`src/rtl/regfile_wb_queue_if.sv`:
```
// Write-back queue bus: producer handshake on the in_* side, register-file write port on the
// write_* side. The queue uses the slave modport; the producer/regfile model uses master.
interface regfile_wb_queue_if #(
  parameter int unsigned N = 16
) ();
  logic         in_valid;
  logic         in_ready;
  logic [2:0]   in_addr;
  logic [N-1:0] in_data;
  logic         wb_stall;
  logic         write_enable;
  logic [2:0]   write_addr;
  logic [N-1:0] write_data;

  modport slave (
    input  in_valid,
    input  in_addr,
    input  in_data,
    input  wb_stall,
    output in_ready,
    output write_enable,
    output write_addr,
    output write_data
  );

  modport master (
    output in_valid,
    output in_addr,
    output in_data,
    output wb_stall,
    input  in_ready,
    input  write_enable,
    input  write_addr,
    input  write_data
  );
endinterface

```
`src/rtl/regfile_wb_queue.sv`:
```
// Register-file write-back queue: FIFO of {addr, data} results draining into one write port,
// with optional youngest-match forwarding enabled by the REGFILE_WB_FORWARD_EN macro.
module regfile_wb_queue #(
  parameter int unsigned N     = 16,
  parameter int unsigned DEPTH = 4,
  localparam int unsigned CntW = $clog2(DEPTH) + 1
) (
  input  logic              clk,
  input  logic              rst,
  regfile_wb_queue_if.slave wb,
  input  logic [2:0]        read_addr1,
  input  logic [2:0]        read_addr2,
  output logic              fwd_hit1,
  output logic              fwd_hit2,
  output logic [N-1:0]      fwd_data1,
  output logic [N-1:0]      fwd_data2,
  output logic [CntW-1:0]   count
);

  localparam int unsigned PtrW = $clog2(DEPTH);

  // Entry storage is deliberately unreset; every read of it is gated by occupancy.
  logic [2:0]      mem_addr [DEPTH];
  logic [N-1:0]    mem_data [DEPTH];

  logic [PtrW-1:0] wr_ptr_q, wr_ptr_d;
  logic [PtrW-1:0] rd_ptr_q, rd_ptr_d;
  logic [CntW-1:0] count_q, count_d;

  logic            not_empty;
  logic            push;
  logic            pop;

  // Handshake and write port depend only on registered occupancy plus wb_stall.
  assign not_empty       = (count_q != '0);
  assign wb.in_ready     = (count_q < CntW'(DEPTH));
  assign wb.write_enable = not_empty && !wb.wb_stall;
  assign wb.write_addr   = not_empty ? mem_addr[rd_ptr_q] : '0;
  assign wb.write_data   = not_empty ? mem_data[rd_ptr_q] : '0;
  assign count           = count_q;

  assign push = wb.in_valid && wb.in_ready;
  assign pop  = wb.write_enable;

  always_comb begin
    wr_ptr_d = wr_ptr_q;
    rd_ptr_d = rd_ptr_q;
    count_d  = count_q;
    if (push) begin
      wr_ptr_d = wr_ptr_q + PtrW'(1);
    end
    if (pop) begin
      rd_ptr_d = rd_ptr_q + PtrW'(1);
    end
    case ({push, pop})
      2'b10:   count_d = count_q + CntW'(1);
      2'b01:   count_d = count_q - CntW'(1);
      default: count_d = count_q;
    endcase
  end

  always_ff @(posedge clk or posedge rst) begin
    if (rst) begin
      wr_ptr_q <= '0;
      rd_ptr_q <= '0;
      count_q  <= '0;
    end else begin
      wr_ptr_q <= wr_ptr_d;
      rd_ptr_q <= rd_ptr_d;
      count_q  <= count_d;
    end
  end

  always_ff @(posedge clk) begin
    if (push) begin
      mem_addr[wr_ptr_q] <= wb.in_addr;
      mem_data[wr_ptr_q] <= wb.in_data;
    end
  end

`ifdef REGFILE_WB_FORWARD_EN
  // Scan oldest to youngest so a later match overrides; the head being written still counts.
  always_comb begin
    fwd_hit1  = 1'b0;
    fwd_hit2  = 1'b0;
    fwd_data1 = '0;
    fwd_data2 = '0;
    for (int unsigned i = 0; i < DEPTH; i++) begin
      if (CntW'(i) < count_q) begin
        if (mem_addr[rd_ptr_q + PtrW'(i)] == read_addr1) begin
          fwd_hit1  = 1'b1;
          fwd_data1 = mem_data[rd_ptr_q + PtrW'(i)];
        end
        if (mem_addr[rd_ptr_q + PtrW'(i)] == read_addr2) begin
          fwd_hit2  = 1'b1;
          fwd_data2 = mem_data[rd_ptr_q + PtrW'(i)];
        end
      end
    end
  end
`else
  logic unused_read_addr;
  assign unused_read_addr = ^{read_addr1, read_addr2};
  assign fwd_hit1  = 1'b0;
  assign fwd_hit2  = 1'b0;
  assign fwd_data1 = '0;
  assign fwd_data2 = '0;
`endif

`ifndef SYNTHESIS
  count_in_range: assert property (@(posedge clk) disable iff (rst) count_q <= CntW'(DEPTH));
`endif

endmodule

```
`src/flat_wrapper.sv`:
```
// flat-port wrapper written by rule: the top's interface ports become plain ports
module regfile_wb_queue_flat 
#(
  parameter int unsigned N     = 16,
  parameter int unsigned DEPTH = 4,
  localparam int unsigned CntW = $clog2(DEPTH) + 1
)
  (clk, rst, read_addr1, read_addr2, fwd_hit1, fwd_hit2, fwd_data1, fwd_data2, count, wb_in_valid, wb_in_addr, wb_in_data, wb_wb_stall, wb_in_ready, wb_write_enable, wb_write_addr, wb_write_data);
  regfile_wb_queue_if #(.N(N)) wb_i ();
  input  logic clk;
  input  logic rst;
  input  logic [2:0] read_addr1;
  input  logic [2:0] read_addr2;
  output logic fwd_hit1;
  output logic fwd_hit2;
  output logic [N-1:0] fwd_data1;
  output logic [N-1:0] fwd_data2;
  output logic [CntW-1:0] count;
  input wire logic [$bits(wb_i.in_valid)-1:0] wb_in_valid;
  input wire logic [$bits(wb_i.in_addr)-1:0] wb_in_addr;
  input wire logic [$bits(wb_i.in_data)-1:0] wb_in_data;
  input wire logic [$bits(wb_i.wb_stall)-1:0] wb_wb_stall;
  output wire logic [$bits(wb_i.in_ready)-1:0] wb_in_ready;
  output wire logic [$bits(wb_i.write_enable)-1:0] wb_write_enable;
  output wire logic [$bits(wb_i.write_addr)-1:0] wb_write_addr;
  output wire logic [$bits(wb_i.write_data)-1:0] wb_write_data;
  assign wb_i.in_valid = wb_in_valid;
  assign wb_i.in_addr = wb_in_addr;
  assign wb_i.in_data = wb_in_data;
  assign wb_i.wb_stall = wb_wb_stall;
  assign wb_in_ready = wb_i.in_ready;
  assign wb_write_enable = wb_i.write_enable;
  assign wb_write_addr = wb_i.write_addr;
  assign wb_write_data = wb_i.write_data;
  regfile_wb_queue #(.N(N), .DEPTH(DEPTH)) u_core (.clk(clk), .rst(rst), .wb(wb_i), .read_addr1(read_addr1), .read_addr2(read_addr2), .fwd_hit1(fwd_hit1), .fwd_hit2(fwd_hit2), .fwd_data1(fwd_data1), .fwd_data2(fwd_data2), .count(count));
endmodule
```
`config.mk`:
```
export PLATFORM = ihp-sg13g2
export DESIGN_NAME = regfile_wb_queue_flat
export DESIGN_NICKNAME = d
export VERILOG_FILES = /design/src/rtl/regfile_wb_queue_if.sv /design/src/rtl/regfile_wb_queue.sv /design/src/flat_wrapper.sv
export SDC_FILE = /design/constraint.sdc
export NUM_CORES = 1
export LEC_CHECK = 0
export CELL_PAD_IN_SITES_DETAIL_PLACEMENT = 2
export CELL_PAD_IN_SITES_GLOBAL_PLACEMENT = 2
export CORE_UTILIZATION = 45
export CTS_CLUSTER_SIZE = 8
export DETAILED_ROUTE_END_ITERATION = 10
export DONT_BUFFER_PORTS = 1
export PLACE_DENSITY_LB_ADDON = 0.05
export SLEW_MARGIN = 20
export SYNTH_ARGS = -nofsm -noshare
export SYNTH_HDL_FRONTEND = slang
export SYNTH_SLANG_ARGS = --single-unit
```
`constraint.sdc`:
```
create_clock -name clk -period 1.35 [get_ports clk]
set_input_delay 0.0675 -clock clk [delete_from_list [all_inputs] [get_ports clk]]
set_output_delay 0.0675 -clock clk [all_outputs]
set_load 0.05 [all_outputs]
```
`ihp-sg13g2_excerpts/config.mk`:
```
# From ihp-sg13g2/config.mk (excerpt)
# A value set with ?= is a default, which the design's own settings replace.
export DONT_USE_CELLS += \
sg13g2_lgcp_1 \
sg13g2_sighold \
sg13g2_slgcp_1 \
sg13g2_dfrbp_2
export IO_PLACER_V ?= Metal2
export IO_PLACER_H ?= Metal3
export CORE_MARGIN ?= 17.5
export PLACE_DENSITY ?= 0.65
export MIN_ROUTING_LAYER    ?= Metal2
export MAX_ROUTING_LAYER    ?= Metal5
```
`ihp-sg13g2_excerpts/tech.lef`:
```
# From ihp-sg13g2/lef/sg13g2_tech.lef (excerpt)
LAYER Metal2
  TYPE ROUTING ;
  DIRECTION VERTICAL ;
  PITCH 0.48 ;
  WIDTH 0.20 ;
END Metal2
LAYER Metal3
  TYPE ROUTING ;
  DIRECTION HORIZONTAL ;
  PITCH 0.42 ;
  WIDTH 0.20 ;
END Metal3
LAYER Metal4
  TYPE ROUTING ;
  DIRECTION VERTICAL ;
  PITCH 0.48 ;
  WIDTH 0.20 ;
END Metal4
LAYER Metal5
  TYPE ROUTING ;
  DIRECTION HORIZONTAL ;
  PITCH 0.42 ;
  WIDTH 0.20 ;
END Metal5
# From ihp-sg13g2/lef/sg13g2_stdcell.lef (excerpt)
SITE CoreSite
  CLASS CORE ;
  SIZE 0.48 BY 3.78 ;
END CoreSite
```
`ihp-sg13g2_excerpts/setRC.tcl`:
```
# From ihp-sg13g2/setRC.tcl (excerpt)
# kohm/um and pF/um, for estimates until the routed wires are extracted.
set_layer_rc -layer Metal2 -resistance 2.53519E-03 -capacitance 1.69121E-04
set_layer_rc -layer Metal3 -resistance 1.54329E-03 -capacitance 1.82832E-04
set_layer_rc -layer Metal4 -resistance 6.31424E-04 -capacitance 1.66454E-04
set_layer_rc -layer Metal5 -resistance 6.84051E-04 -capacitance 8.57431E-05
set_wire_rc -signal -resistance 2.07259E-03 -capacitance 1.73072E-04
set_wire_rc -clock -resistance 2.48603E-03 -capacitance 1.44812E-04
```
`ihp-sg13g2_excerpts/cells.lib`:
```
/* Parts of the Liberty data used for synthesis and timing (excerpt, values as in the source). It
   holds, for a selection of cell families, the type with the most instances after synthesis (run
   1). Some cells of the worst setup path after synthesis (run 1) are included. Delay tables are
   given for some arcs of that path. Of an arc's conditions, only those that set its delay on the
   path are kept. Everything else is left out. */
/* ihp-sg13g2/lib/sg13g2_stdcell_typ_1p20V_25C.lib */
library (sg13g2_stdcell_typ_1p20V_25C) {
  delay_model : table_lookup;
  capacitive_load_unit (1,pf);
  leakage_power_unit : "1pW";
  time_unit : "1ns";
  voltage_unit : "1V";
  input_threshold_pct_fall : 50;
  input_threshold_pct_rise : 50;
  nom_temperature : 25;
  nom_voltage : 1.2;
  output_threshold_pct_fall : 50;
  output_threshold_pct_rise : 50;
  slew_lower_threshold_pct_fall : 20;
  slew_lower_threshold_pct_rise : 20;
  slew_upper_threshold_pct_fall : 80;
  slew_upper_threshold_pct_rise : 80;
  operating_conditions (sg13g2_stdcell_typ_1p20V_25C) {
    process : 1;
    temperature : 25;
    voltage : 1.2;
  }
  lu_table_template (TIMING_DELAY_7x7ds1) {
    variable_1 : input_net_transition;
    variable_2 : total_output_net_capacitance;
  }
  cell (sg13g2_buf_1) {
    area : 7.2576;
    cell_leakage_power : 110.317;
    pin (X) {
      direction : "output";
      function : "A";
      max_capacitance : 0.3;
    }
    pin (A) {
      direction : "input";
      capacitance : 0.00226339;
    }
  }
  cell (sg13g2_dfrbpq_1) {
    area : 48.9888;
    cell_leakage_power : 510.516;
    pin (Q) {
      direction : "output";
      function : "IQ";
      max_capacitance : 0.3;
      timing () {
        related_pin : "CLK";
        timing_sense : non_unate;
        timing_type : rising_edge;
        cell_rise (TIMING_DELAY_7x7ds1) {
          index_1 ("0.0186, 0.0966, 0.174, 0.3294, 0.6408, 1.263, 2.5074");
          index_2 ("0.001, 0.0234, 0.039, 0.0648, 0.108, 0.18, 0.3");
          values ( \
            "0.156312, 0.221556, 0.264872, 0.336742, 0.456284, 0.655461, 0.98727", \
            "0.193883, 0.259702, 0.303134, 0.374646, 0.494267, 0.693571, 1.02603", \
            "0.219552, 0.28525, 0.328671, 0.400172, 0.519756, 0.718981, 1.05283", \
            "0.258003, 0.323679, 0.367198, 0.438686, 0.558207, 0.75734, 1.0894", \
            "0.313349, 0.378983, 0.422406, 0.494019, 0.613563, 0.812697, 1.14462", \
            "0.389671, 0.455303, 0.498808, 0.570266, 0.689911, 0.889149, 1.22102", \
            "0.492522, 0.55849, 0.601935, 0.673454, 0.793027, 0.992345, 1.32417" \
          );
        }
      }
    }
    pin (CLK) {
      direction : "input";
      capacitance : 0.00276968;
    }
    pin (D) {
      direction : "input";
      capacitance : 0.00141962;
    }
    pin (RESET_B) {
      direction : "input";
      capacitance : 0.00508666;
    }
    ff (IQ,IQN) {
      clear : "RESET_B'";
      clocked_on : "CLK";
      next_state : "D";
    }
  }
  cell (sg13g2_mux2_1) {
    area : 18.144;
    cell_leakage_power : 246.339;
    pin (X) {
      direction : "output";
      function : "(!S*A0)+(S*A1)";
      max_capacitance : 0.3;
    }
    pin (A0) {
      direction : "input";
      capacitance : 0.00278055;
    }
    pin (A1) {
      direction : "input";
      capacitance : 0.00288461;
    }
    pin (S) {
      direction : "input";
      capacitance : 0.00505031;
    }
  }
  cell (sg13g2_nor3_1) {
    area : 9.072;
    pin (Y) {
      direction : "output";
      function : "!(A+B+C)";
      max_capacitance : 0.3;
      timing () {
        related_pin : "B";
        timing_sense : negative_unate;
        timing_type : combinational;
        cell_fall (TIMING_DELAY_7x7ds1) {
          index_1 ("0.0186, 0.0966, 0.174, 0.3294, 0.6408, 1.263, 2.5074");
          index_2 ("0.001, 0.0234, 0.039, 0.0648, 0.108, 0.18, 0.3");
          values ( \
            "0.0273602, 0.0768107, 0.110157, 0.165141, 0.257053, 0.410222, 0.665257", \
            "0.0555303, 0.123415, 0.159222, 0.215354, 0.307246, 0.460181, 0.715334", \
            "0.071386, 0.158705, 0.200644, 0.26168, 0.356224, 0.509528, 0.764505", \
            "0.0924749, 0.211859, 0.265388, 0.339547, 0.445844, 0.605727, 0.861685", \
            "0.12004, 0.28928, 0.362413, 0.460102, 0.592818, 0.779161, 1.054", \
            "0.152371, 0.3957, 0.500718, 0.635132, 0.816247, 1.05449, 1.38434", \
            "0.185397, 0.52852, 0.68235, 0.879703, 1.13179, 1.46298, 1.8961" \
          );
        }
      }
    }
    pin (A) {
      direction : "input";
      capacitance : 0.00301098;
    }
    pin (B) {
      direction : "input";
      capacitance : 0.00302226;
    }
    pin (C) {
      direction : "input";
      capacitance : 0.00289876;
    }
  }
  cell (sg13g2_xnor2_1) {
    area : 14.5152;
    pin (Y) {
      direction : "output";
      function : "!(A^B)";
      max_capacitance : 0.3;
      timing () {
        related_pin : "B";
        timing_sense : positive_unate;
        timing_type : combinational;
        when : "A";
        cell_rise (TIMING_DELAY_7x7ds1) {
          index_1 ("0.0186, 0.0966, 0.174, 0.3294, 0.6408, 1.263, 2.5074");
          index_2 ("0.001, 0.0234, 0.039, 0.0648, 0.108, 0.18, 0.3");
          values ( \
            "0.0680719, 0.134896, 0.177704, 0.248856, 0.36832, 0.567506, 0.899342", \
            "0.100331, 0.168662, 0.211868, 0.283028, 0.402285, 0.601294, 0.933372", \
            "0.121679, 0.190904, 0.234317, 0.305513, 0.424818, 0.623668, 0.955764", \
            "0.151833, 0.223555, 0.266759, 0.337825, 0.457747, 0.656362, 0.988317", \
            "0.193827, 0.272249, 0.315637, 0.386263, 0.505466, 0.704191, 1.03646", \
            "0.248798, 0.339586, 0.384086, 0.45566, 0.573466, 0.77121, 1.1025", \
            "0.320612, 0.432492, 0.480335, 0.552726, 0.672576, 0.87284, 1.20327" \
          );
        }
      }
    }
    pin (A) {
      direction : "input";
      capacitance : 0.00562179;
    }
    pin (B) {
      direction : "input";
      capacitance : 0.00508831;
    }
  }
}
```
After elaboration in Yosys (flattened, before gate mapping)
Memories as Yosys holds them, arrays and structs flattened.
Index checks and enable logic that the tools add are counted.
{"block": "word_totals", "regBits": 7, "latchBits": 0, "ramBits": 76, "mem_bits_ro": 0, "input_bits": 29, "out_inout_bits": 58, "word_cells": 22, "mem_count": 2}
{"memory": "u_core.mem_data", "depth": 4, "width": 16, "rd": 1, "rd_clocked_by_memory_dff": 0, "write_ports": 1, "line": "regfile_wb_queue.sv:24", "text": "logic [N-1:0] mem_data [DEPTH];"}
{"memory": "u_core.mem_addr", "depth": 4, "width": 3, "rd": 1, "rd_clocked_by_memory_dff": 0, "write_ports": 1, "line": "regfile_wb_queue.sv:23", "text": "logic [2:0] mem_addr [DEPTH];"}
{"block": "op_classes", "addsub": 4, "multipliers": 0, "div": 0, "order_cmp": 1, "n_eq_ne": 2, "n_shift": 0, "muxes": 5, "bitwise_logic": 0, "reduce_logical": 5}
{"op": "$mux 16", "n": 1}
{"op": "$pmux 3 s2", "n": 1}
{"op": "$add 2x1->2 const B", "n": 2}
{"op": "$add 3x1->3 const B", "n": 1}
{"op": "$lt 3x3->1 const B", "n": 1}
{"op": "$mux 3", "n": 1}
{"op": "$reduce_bool 3->1", "n": 1}
{"op": "$sub 3x1->3 const B", "n": 1}
{"op": "$eq 2x1->1 const B", "n": 1}
{"op": "$eq 2x2->1 const B", "n": 1}
{"op": "$logic_and 1x1->1", "n": 2}
{"op": "$mux 1", "n": 2}
{"op": "$reduce_bool 2->1", "n": 1}
{"op": "$logic_not 1->1", "n": 1}

Depth between registers and ports, before layout
Gate-level depths: netlist (run 1).
{"block": "logic_depth", "word_depth": 4, "ltp_mapped": 6, "ltp_nobuf": 3}

Worst setup path after synthesis (run 1)
No wires, ideal clock.
{"block": "synth_path", "kind": "register -> register", "from": "register u_core.count_q[0] (netlist: u_core.count[0])", "to": "register u_core.rd_ptr_q[0]", "arrival_time_ps": 1077, "path_slack_ps": 129, "path_stages_with_launch": 5, "cell_sequence": "dfrbpq_1 > buf_2 > nor3_1 > nor2_1 > xnor2_1"}
{"block": "synth_via", "elab_chain_len": 2}
{"item": "start, declared", "line": "regfile_wb_queue.sv:28", "text": "logic [CntW-1:0] count_q, count_d;"}
{"item": "start signal, assigned", "line": "regfile_wb_queue.sv:70", "text": "count_q <= count_d;"}
{"item": "$reduce_bool 3->1", "line": "regfile_wb_queue.sv:35", "text": "assign not_empty = (count_q != '0);"}
{"item": "$logic_and 1x1->1", "line": "regfile_wb_queue.sv:37", "text": "assign wb.write_enable = not_empty && !wb.wb_stall;"}
{"item": "via wb_write_enable", "line": "flat_wrapper.sv:24", "text": "output wire logic [$bits(wb_i.write_enable)-1:0] wb_write_enable;"}
{"item": "end signal, assigned", "line": "regfile_wb_queue.sv:69", "text": "rd_ptr_q <= rd_ptr_d;"}
{"item": "end, declared", "line": "regfile_wb_queue.sv:27", "text": "logic [PtrW-1:0] rd_ptr_q, rd_ptr_d;"}
The timed path passes the listed nets, and every way through them passes these cells.
A chain may end at the register's enable or synchronous reset.

Final worst setup path (run 1)
{"block": "layout_path", "from": "register u_core.rd_ptr_q[1]", "to": "output wb_write_addr[2]"}
{"block": "layout_via", "elab_chain_len": 2}
{"item": "$mem_v2 4x3"}
{"item": "$mux 3", "line": "regfile_wb_queue.sv:38", "text": "assign wb.write_addr = not_empty ? mem_addr[rd_ptr_q] : '0;"}
{"item": "end, declared", "line": "flat_wrapper.sv:25", "text": "output wire logic [$bits(wb_i.write_addr)-1:0] wb_write_addr;"}
No other way between the ends.

Cells and area after synthesis (run 1), for the excerpt's cell types
{"cell": "dfrbpq_1", "n": 83, "area_um2": 4066.1}
{"cell": "mux2_1", "n": 69, "area_um2": 1251.9}
{"cell": "buf_1", "n": 38, "area_um2": 275.8}
{"cell": "xnor2_1", "n": 3, "area_um2": 43.5}
{"cell": "nor3_1", "n": 3, "area_um2": 27.2}
{"cell": "types not in the excerpt (25)", "n": 94, "area_um2": 1696.4}
{"cell": "total", "n": 290, "area_um2": 7361.0}

Cell delays on the worst setup path before layout (run 1)
No wires, ideal clock.
{"block": "synth_path_start", "kind": "register -> register", "launch_clock_arrival_ns": 0.0000}
{"cell": "dfrbpq_1", "arc": "CLK->Q", "edge_in_out": "rise->rise", "input_transition_ns": 0.0000, "load_pF": 0.0527, "cell_delay_ns": 0.2938, "t_out_ns": 0.2938}
{"cell": "buf_2", "arc": "A->X", "edge_in_out": "rise->rise", "input_transition_ns": 0.2204, "load_pF": 0.0318, "cell_delay_ns": 0.1779, "t_out_ns": 0.4718}
{"cell": "nor3_1", "arc": "B->Y", "edge_in_out": "rise->fall", "input_transition_ns": 0.0796, "load_pF": 0.0082, "cell_delay_ns": 0.0700, "t_out_ns": 0.5418}
{"cell": "nor2_1", "arc": "B->Y", "edge_in_out": "fall->rise", "input_transition_ns": 0.0482, "load_pF": 0.0551, "cell_delay_ns": 0.3641, "t_out_ns": 0.9059}
{"cell": "xnor2_1", "arc": "B->Y", "edge_in_out": "rise->rise", "input_transition_ns": 0.4620, "load_pF": 0.0014, "cell_delay_ns": 0.1711, "t_out_ns": 1.0770}
{"block": "synth_capture", "arrival_time_ns": 1.0770, "required_time_ns": 1.2056, "path_slack_ns": 0.1286}

==> flow_summary_export.csv, run 1 <==
group,metric,value,unit
setup_path,cp-end-kind,"output pin",
die,rows,33,
run_status,outcome,"finished, violations left",
synthesis,ys_warn_count,1,
final_layout,design_area,9130,sq um
routing,wl,13200,um
place,io_buffer_count,0,
synthesis,synth_cell_types,30,
clocking,cts_tree,"built",
power,vdd.ir_drop.worst,17800,uV
die,dieArea,26500,sq um
setup_path,r2r.worst_path.cells,4,
routing,drc,0,
die,tap_cells,0,
setup_path,cp_slowest_cell,"dfrbpq_2",
die,die_h,163,um
synthesis,syn_area,7360,sq um
routing,drt_pass1_iterations,3,
setup_path,critical_path.endpoint,"wb_write_addr[2]",
routing,vias,2382,
routing,drtIter0Drc,81,
global_route,overflow,0,
global_route,first_global_vias,2853,
global_route,grt_max_degree,17,
sta,rsz0062_at_grt,"no",
setup_path,cp-start-kind,"flip-flop",
run_status,violations,"max-fanout violations",
setup_path,crit_family,"flip-flops",
routing,drtAntennaViolNets,0,
place,place_congestion,0.476,
global_route,antenna_found_initial,0,
final_layout,layout.nets,465,
clocking,clockBufferDepth,2,
sta,fin_skew,0.00248,ns
setup_path,critical_path_arrival,1.17,ns
sta,fin_tns_setup,0,ns
synthesis,syn_area_per_cell,25.4,sq um
sta,drv_fanout,1,
sta,max_freq,811,MHz
setup_path,r2r_end,"u_core.mem_addr[1][1]",
place,hpwl,9760,um
setup_path,r2r_slack,0.16,ns
routing,wire_per_inst,29.6,um
setup_path,path_depth,4,
clocking,htree_num_levels,4,
final_layout,diodes,0,
die,start_util,46.4,%
final_layout,area_growth,24.1,%
clocking,cts_buffers,17,
min_path,hp-class,"input port to async pin",
clocking,clk_pin_slew_worst_paths,0.04,ns
sta,finalCritPeriodShare,91.3,%
clocking,cts-root-buf,"buf_4",
sta,period_needed,1.23,ns
power,powerDensity,1340,nW/um^2
final_layout,drive_above_1_share,15.2,%
sta,tightest_slew,0.327,ns
sta,finalHoldViolCount,0,
setup_path,cp.buffers_inverters,2,
sta,drv_slew,0,
setup_path,r2r_start,"u_core.wr_ptr_q[0]",
setup_path,required,1.28,ns
setup_path,worstSetupStartpoint,"u_core.rd_ptr_q[1]",
synthesis,ys_ff_latch,83,
synthesis,syn-instance-count,290,
die,coreArea,15900,sq um
power,power,12.3,mW
synthesis,yosysSeqAreaShare,55.2,%
setup_path,cpPeakStageDelay,0.28,ns
power,power_leakage,485,nW
routing,avgViaCountPerCell,5.33,
clocking,clkLatencyLatePin,0.34,ns
global_route,track_usage,7.16,%
sta,slew-limit-headroom,87.0,%
job,drv_cap,0,
place,placed_area,8250,sq um
setup_path,crit_type,"flip-flop to output pin",
sta,setup_viol,0,
global_route,grt_pass1_wl,20700,um
die,io_pins,87,
setup_path,critical_path_peak_fanout,8,
clocking,cts.sinks,83,
die,die_width,163,um
setup_path,critical_path.cell_chain,"buf_1 > mux4_1 > nor2b_1 > buf_8",
## worst min-delay path by stage
stage | startpoint | endpoint | slack [ns] | cells past startpoint
CTS | rst | u_core.count[1] | 0.03 | 1
global placement | wb_wb_stall | u_core.rd_ptr_q[1] | 0.19 | 2
finish | rst | u_core.count[0] | 0.04 | 1
global route | rst | u_core.count[2] | 0.03 | 1
detailed placement | wb_in_data[2] | u_core.mem_data[3][2] | 0.20 | 1
floorplan | wb_in_data[10] | u_core.mem_data[1][10] | 0.20 | 1
## routing by layer
metal	GRT usage (%)	part of all wire, %	wire length (um)
Metal2	18.4	57	7580
Metal3	11.0	43	5630
Metal4	0	0.11	14
Metal5	0	0	0
## cells in the mapped netlist
master / number / area, sq um
buf_2: 4 / 36.3
nor2b_1: 20 / 181
inv_1: 4 / 21.8
or2_1: 1 / 9.07
nand2_1: 2 / 14.5
a21o_1: 1 / 12.7
xnor2_1: 3 / 43.5
a21oi_1: 2 / 18.1
nor3_1: 3 / 27.2
nand4_1: 1 / 10.9
buf_8: 7 / 165
xor2_1: 2 / 29.0
dfrbpq_1: 83 / 4070
nand3b_1: 3 / 38.1
buf_16: 2 / 90.7
nor2_2: 2 / 21.8
tiehi: 1 / 7.26
o21ai_1: 5 / 45.4
mux4_1: 19 / 724
and3_1: 1 / 12.7
tielo: 1 / 7.26
buf_1: 38 / 276
nor2_1: 2 / 14.5
nand2b_2: 1 / 14.5
and2_1: 1 / 9.07
a22oi_1: 1 / 10.8
mux2_2: 7 / 140
mux2_1: 69 / 1250
nor3_2: 2 / 32.7
buf_4: 2 / 29.0
## through the flow
step	util (%)	hold slack [ns]	setup WS (ns)	std cells
after floorplan	-	0.197	0.129	398
final	57.6	0.0351	0.117	447
after global routing	57.6	0.0349	0.00722	447
after detailed placement	52.0	0.200	0.164	393
after CTS	57.3	0.0258	0.0148	444
after global placement	52.0	0.188	0.167	393
## timing repair
| item | CTS | global route |
|---|---|---|
| resized for setup | 7 | 6 |
| setup buffers | 0 | 2 |
| hold buffers | 21 | 0 |
| endpoints found under the setup margin | 19 | 16 |
| endpoints found under the hold margin | 83 | 0 |
## cell usage in the layout (no fill, tap or decap), types with 2 or more instances in the layout
cell type,count
nand2_1,2
xor2_1,2
nor3_1,2
mux4_1,19
mux2_2,7
nor3_2,3
buf_4,6
dfrbpq_2,3
mux2_1,69
a21oi_1,2
xnor2_1,3
nand3b_1,3
dlygate4sd3_1,21
o21ai_1,5
dfrbpq_1,80
buf_1,17
nor2_1,2
buf_8,37
inv_1,17
tielo,34
nor2_2,2
tiehi,76
buf_2,8
nor2b_1,19
## flip-flops by register name, summed over array words and instances, names as in the netlist
signal / cells
u_core.mem_data: 64
u_core.mem_addr: 12
u_core.count: 3
u_core.rd_ptr_q: 2
u_core.wr_ptr_q: 2
## layout make-up
| class | count | area (sq um) |
|---|---|---|
| sequential | 83 | 4070 |
| fill | 863 | 6730 |
| inverter | 4 | 21.8 |
| clock inverter | 13 | 70.8 |
| timing repair buffer | 72 | 1110 |
| clock buffer | 17 | 392 |
| tie | 110 | 798 |
| multi-input combinational | 148 | 2670 |
## logic make-up after synthesis
kind of cell           share of synthesized area (%)
flip-flops                                      55.2
AO/OA/AOI/OAI                                   1.18
XOR/XNOR                                       0.986
AND/OR/NAND/NOR                                 5.25
buffers and inverters                           8.41
multiplexers                                    28.7
other                                          0.197
## worst reg2reg max path, stage by stage, from the launching register on
cell	delay (ns)
dfrbpq_1	0.24
nand3b_1	0.21
nor2_2	0.19
buf_2	0.23
mux2_2	0.21
## power breakdown
| group | internal, mW | total [mW] | switching (mW) |
|---|---|---|---|
| clock network | 0.923 | 1.60 | 0.679 |
| registers | 5.04 | 5.53 | 0.496 |
| logic | 2.90 | 5.15 | 2.25 |
No activity file was read; power rests on OpenSTA's default activity.
==> run 2, diff against run 1 <==
Settings changed: CELL_PAD_IN_SITES_DETAIL_PLACEMENT 2 to unset, CELL_PAD_IN_SITES_GLOBAL_PLACEMENT 2 to unset, CORE_UTILIZATION 45 to 55.
==> flow_summary_export.csv, run 2 (synthesis gave the netlist of run 1 again) <==
group,metric,value,unit
clocking,cts.sinks,83,
sta,period_needed,1.24,ns
setup_path,cp-start-kind,"flip-flop",
job,drv_cap,0,
sta,whs,0.0185,ns
global_route,grt_pass1_wl,17800,um
final_layout,diodes,0,
setup_path,critical_path_peak_fanout,5,
global_route,overflow,0,
setup_path,cp.buffers_inverters,2,
setup_path,required,1.28,ns
die,die_width,151,um
setup_path,cp_slowest_cell,"dfrbpq_2",
run_status,violations,"max-fanout violations",
sta,fin_skew,0.00747,ns
run_status,outcome,"finished, violations left",
die,rows,30,
final_layout,largest_reg_flops,64,
die,dieArea,22700,sq um
final_layout,final_util,69.6,%
die,tap_cells,0,
routing,wire_per_inst,25.9,um
final_layout,largest_register,"u_core.mem_data",
place,placed_area,8240,sq um
final_layout,drive_above_1_share,14.6,%
place,place_ws,0.181,ns
setup_path,crit_family,"flip-flops",
setup_path,cp-end-kind,"output pin",
sta,max_freq,806,MHz
die,die_h,151,um
sta,drv_fanout,1,
final_layout,final_common_cell,"dfrbpq_1",
setup_path,cpPeakStageDelay,0.26,ns
sta,slew-limit-headroom,85.9,%
min_path,hp-class,"input port to async pin",
place,hpwl,8630,um
clocking,clkLatencyLatePin,0.34,ns
sta,finalHoldViolCount,0,
setup_path,critical_path.cell_chain,"buf_4 > mux4_1 > nor2b_1 > buf_8",
clocking,cts_buffers,17,
final_layout,fill_cells,573,
routing,wl,11500,um
power,power_leakage,319,nW
sta,finalCritPeriodShare,92.0,%
die,io_pins,87,
place,place_congestion,0.499,
setup_path,crit_type,"flip-flop to output pin",
setup_path,critical_path_arrival,1.17,ns
sta,worst_slack,0.109,ns
setup_path,r2r_start,"u_core.wr_ptr_q[0]",
sta,setup_viol,0,
setup_path,worstSetupStartpoint,"u_core.rd_ptr_q[0]",
clocking,htree_num_levels,4,
final_layout,design_area,9100,sq um
global_route,antenna_found_initial,0,
sta,rsz0062_at_grt,"no",
clocking,clk_pin_slew_worst_paths,0.04,ns
final_layout,final_cell_mix,"dfrbpq_1 (81), tiehi (76), mux2_1 (69)",
die,coreArea,13100,sq um
final_layout,layout.nets,463,
routing,drt_pass1_iterations,4,
routing,drtIter0Drc,101,
global_route,first_global_vias,2594,
final_layout,area_growth,23.6,%
clocking,clockBufferDepth,2,
sta,tightest_slew,0.353,ns
power,powerDensity,1330,nW/um^2
place,io_buffer_count,0,
global_route,grt_max_degree,17,
routing,drc,0,
clocking,cts_tree,"built",
die,start_util,56.3,%
clocking,cts-root-buf,"buf_4",
routing,drtAntennaViolNets,0,
sta,fin_tns_setup,0,ns
power,vdd.ir_drop.worst,19100,uV
global_route,track_usage,7.21,%
routing,vias,2265,
sta,drv_slew,0,
routing,avgViaCountPerCell,5.09,
==> run 2: metal layers <==
layer | wire length (um) | vias up | global-route usage (%)
Metal2 | 6640 | 986 | 18.5
Metal1 | - | 1266 | -
Metal4 | 65 | 0 | 0
Metal3 | 4820 | 13 | 11.1
Metal5 | 0 | - | 0
==> run 2: what timing repair did <==
action,4_1_cts,5_1_grt
hold endpoints to repair,83,0
setup buffers,0,0
hold buffers,21,0
endpoints found under the setup margin,17,18
resized for setup,4,6
gates cloned,0,0
==> run 2: layout make-up <==
type                    count  area [sq um]  area share (%)
clock buffers              17           392            4.31
clock inverters            13          70.8           0.778
inverters                   4          21.8           0.239
multi-input cells         148          2670            29.3
flip-flops and latches     83          4070            44.7
tie cells                 110           798            8.78
repair buffers             70          1080            11.8
==> run 2: final timing paths <==
check | to | slack (ns) | depth (start not counted)
max | wb_write_data[3] | 0.11 | 4
min | u_core.rd_ptr_q[1] | 0.02 | 1
max reg2reg | u_core.mem_data[1][15] | 0.19 | 4
min reg2reg | u_core.mem_data[0][15] | 0.32 | 1
max in group asynchronous | u_core.count[1] | 1.31 | 1
min in group clk | u_core.mem_data[1][1] | 0.29 | 2
==> run 2: power breakdown <==
part	switching, mW	internal (mW)	total (mW)
clock	0.648	0.922	1.57
combinational	2.18	2.82	5.00
sequential	0.483	5.04	5.52
total	3.31	8.78	12.1
==> run 2: metrics by stage <==
| step | power (mW) | std cells |
|---|---|---|
| after floorplan | 8.96 | 398 |
| after global placement | 10.4 | 393 |
| after detailed placement | 10.5 | 393 |
| after CTS | 12.1 | 444 |
| after global routing | 12.6 | 445 |
| final | 12.1 | 445 |
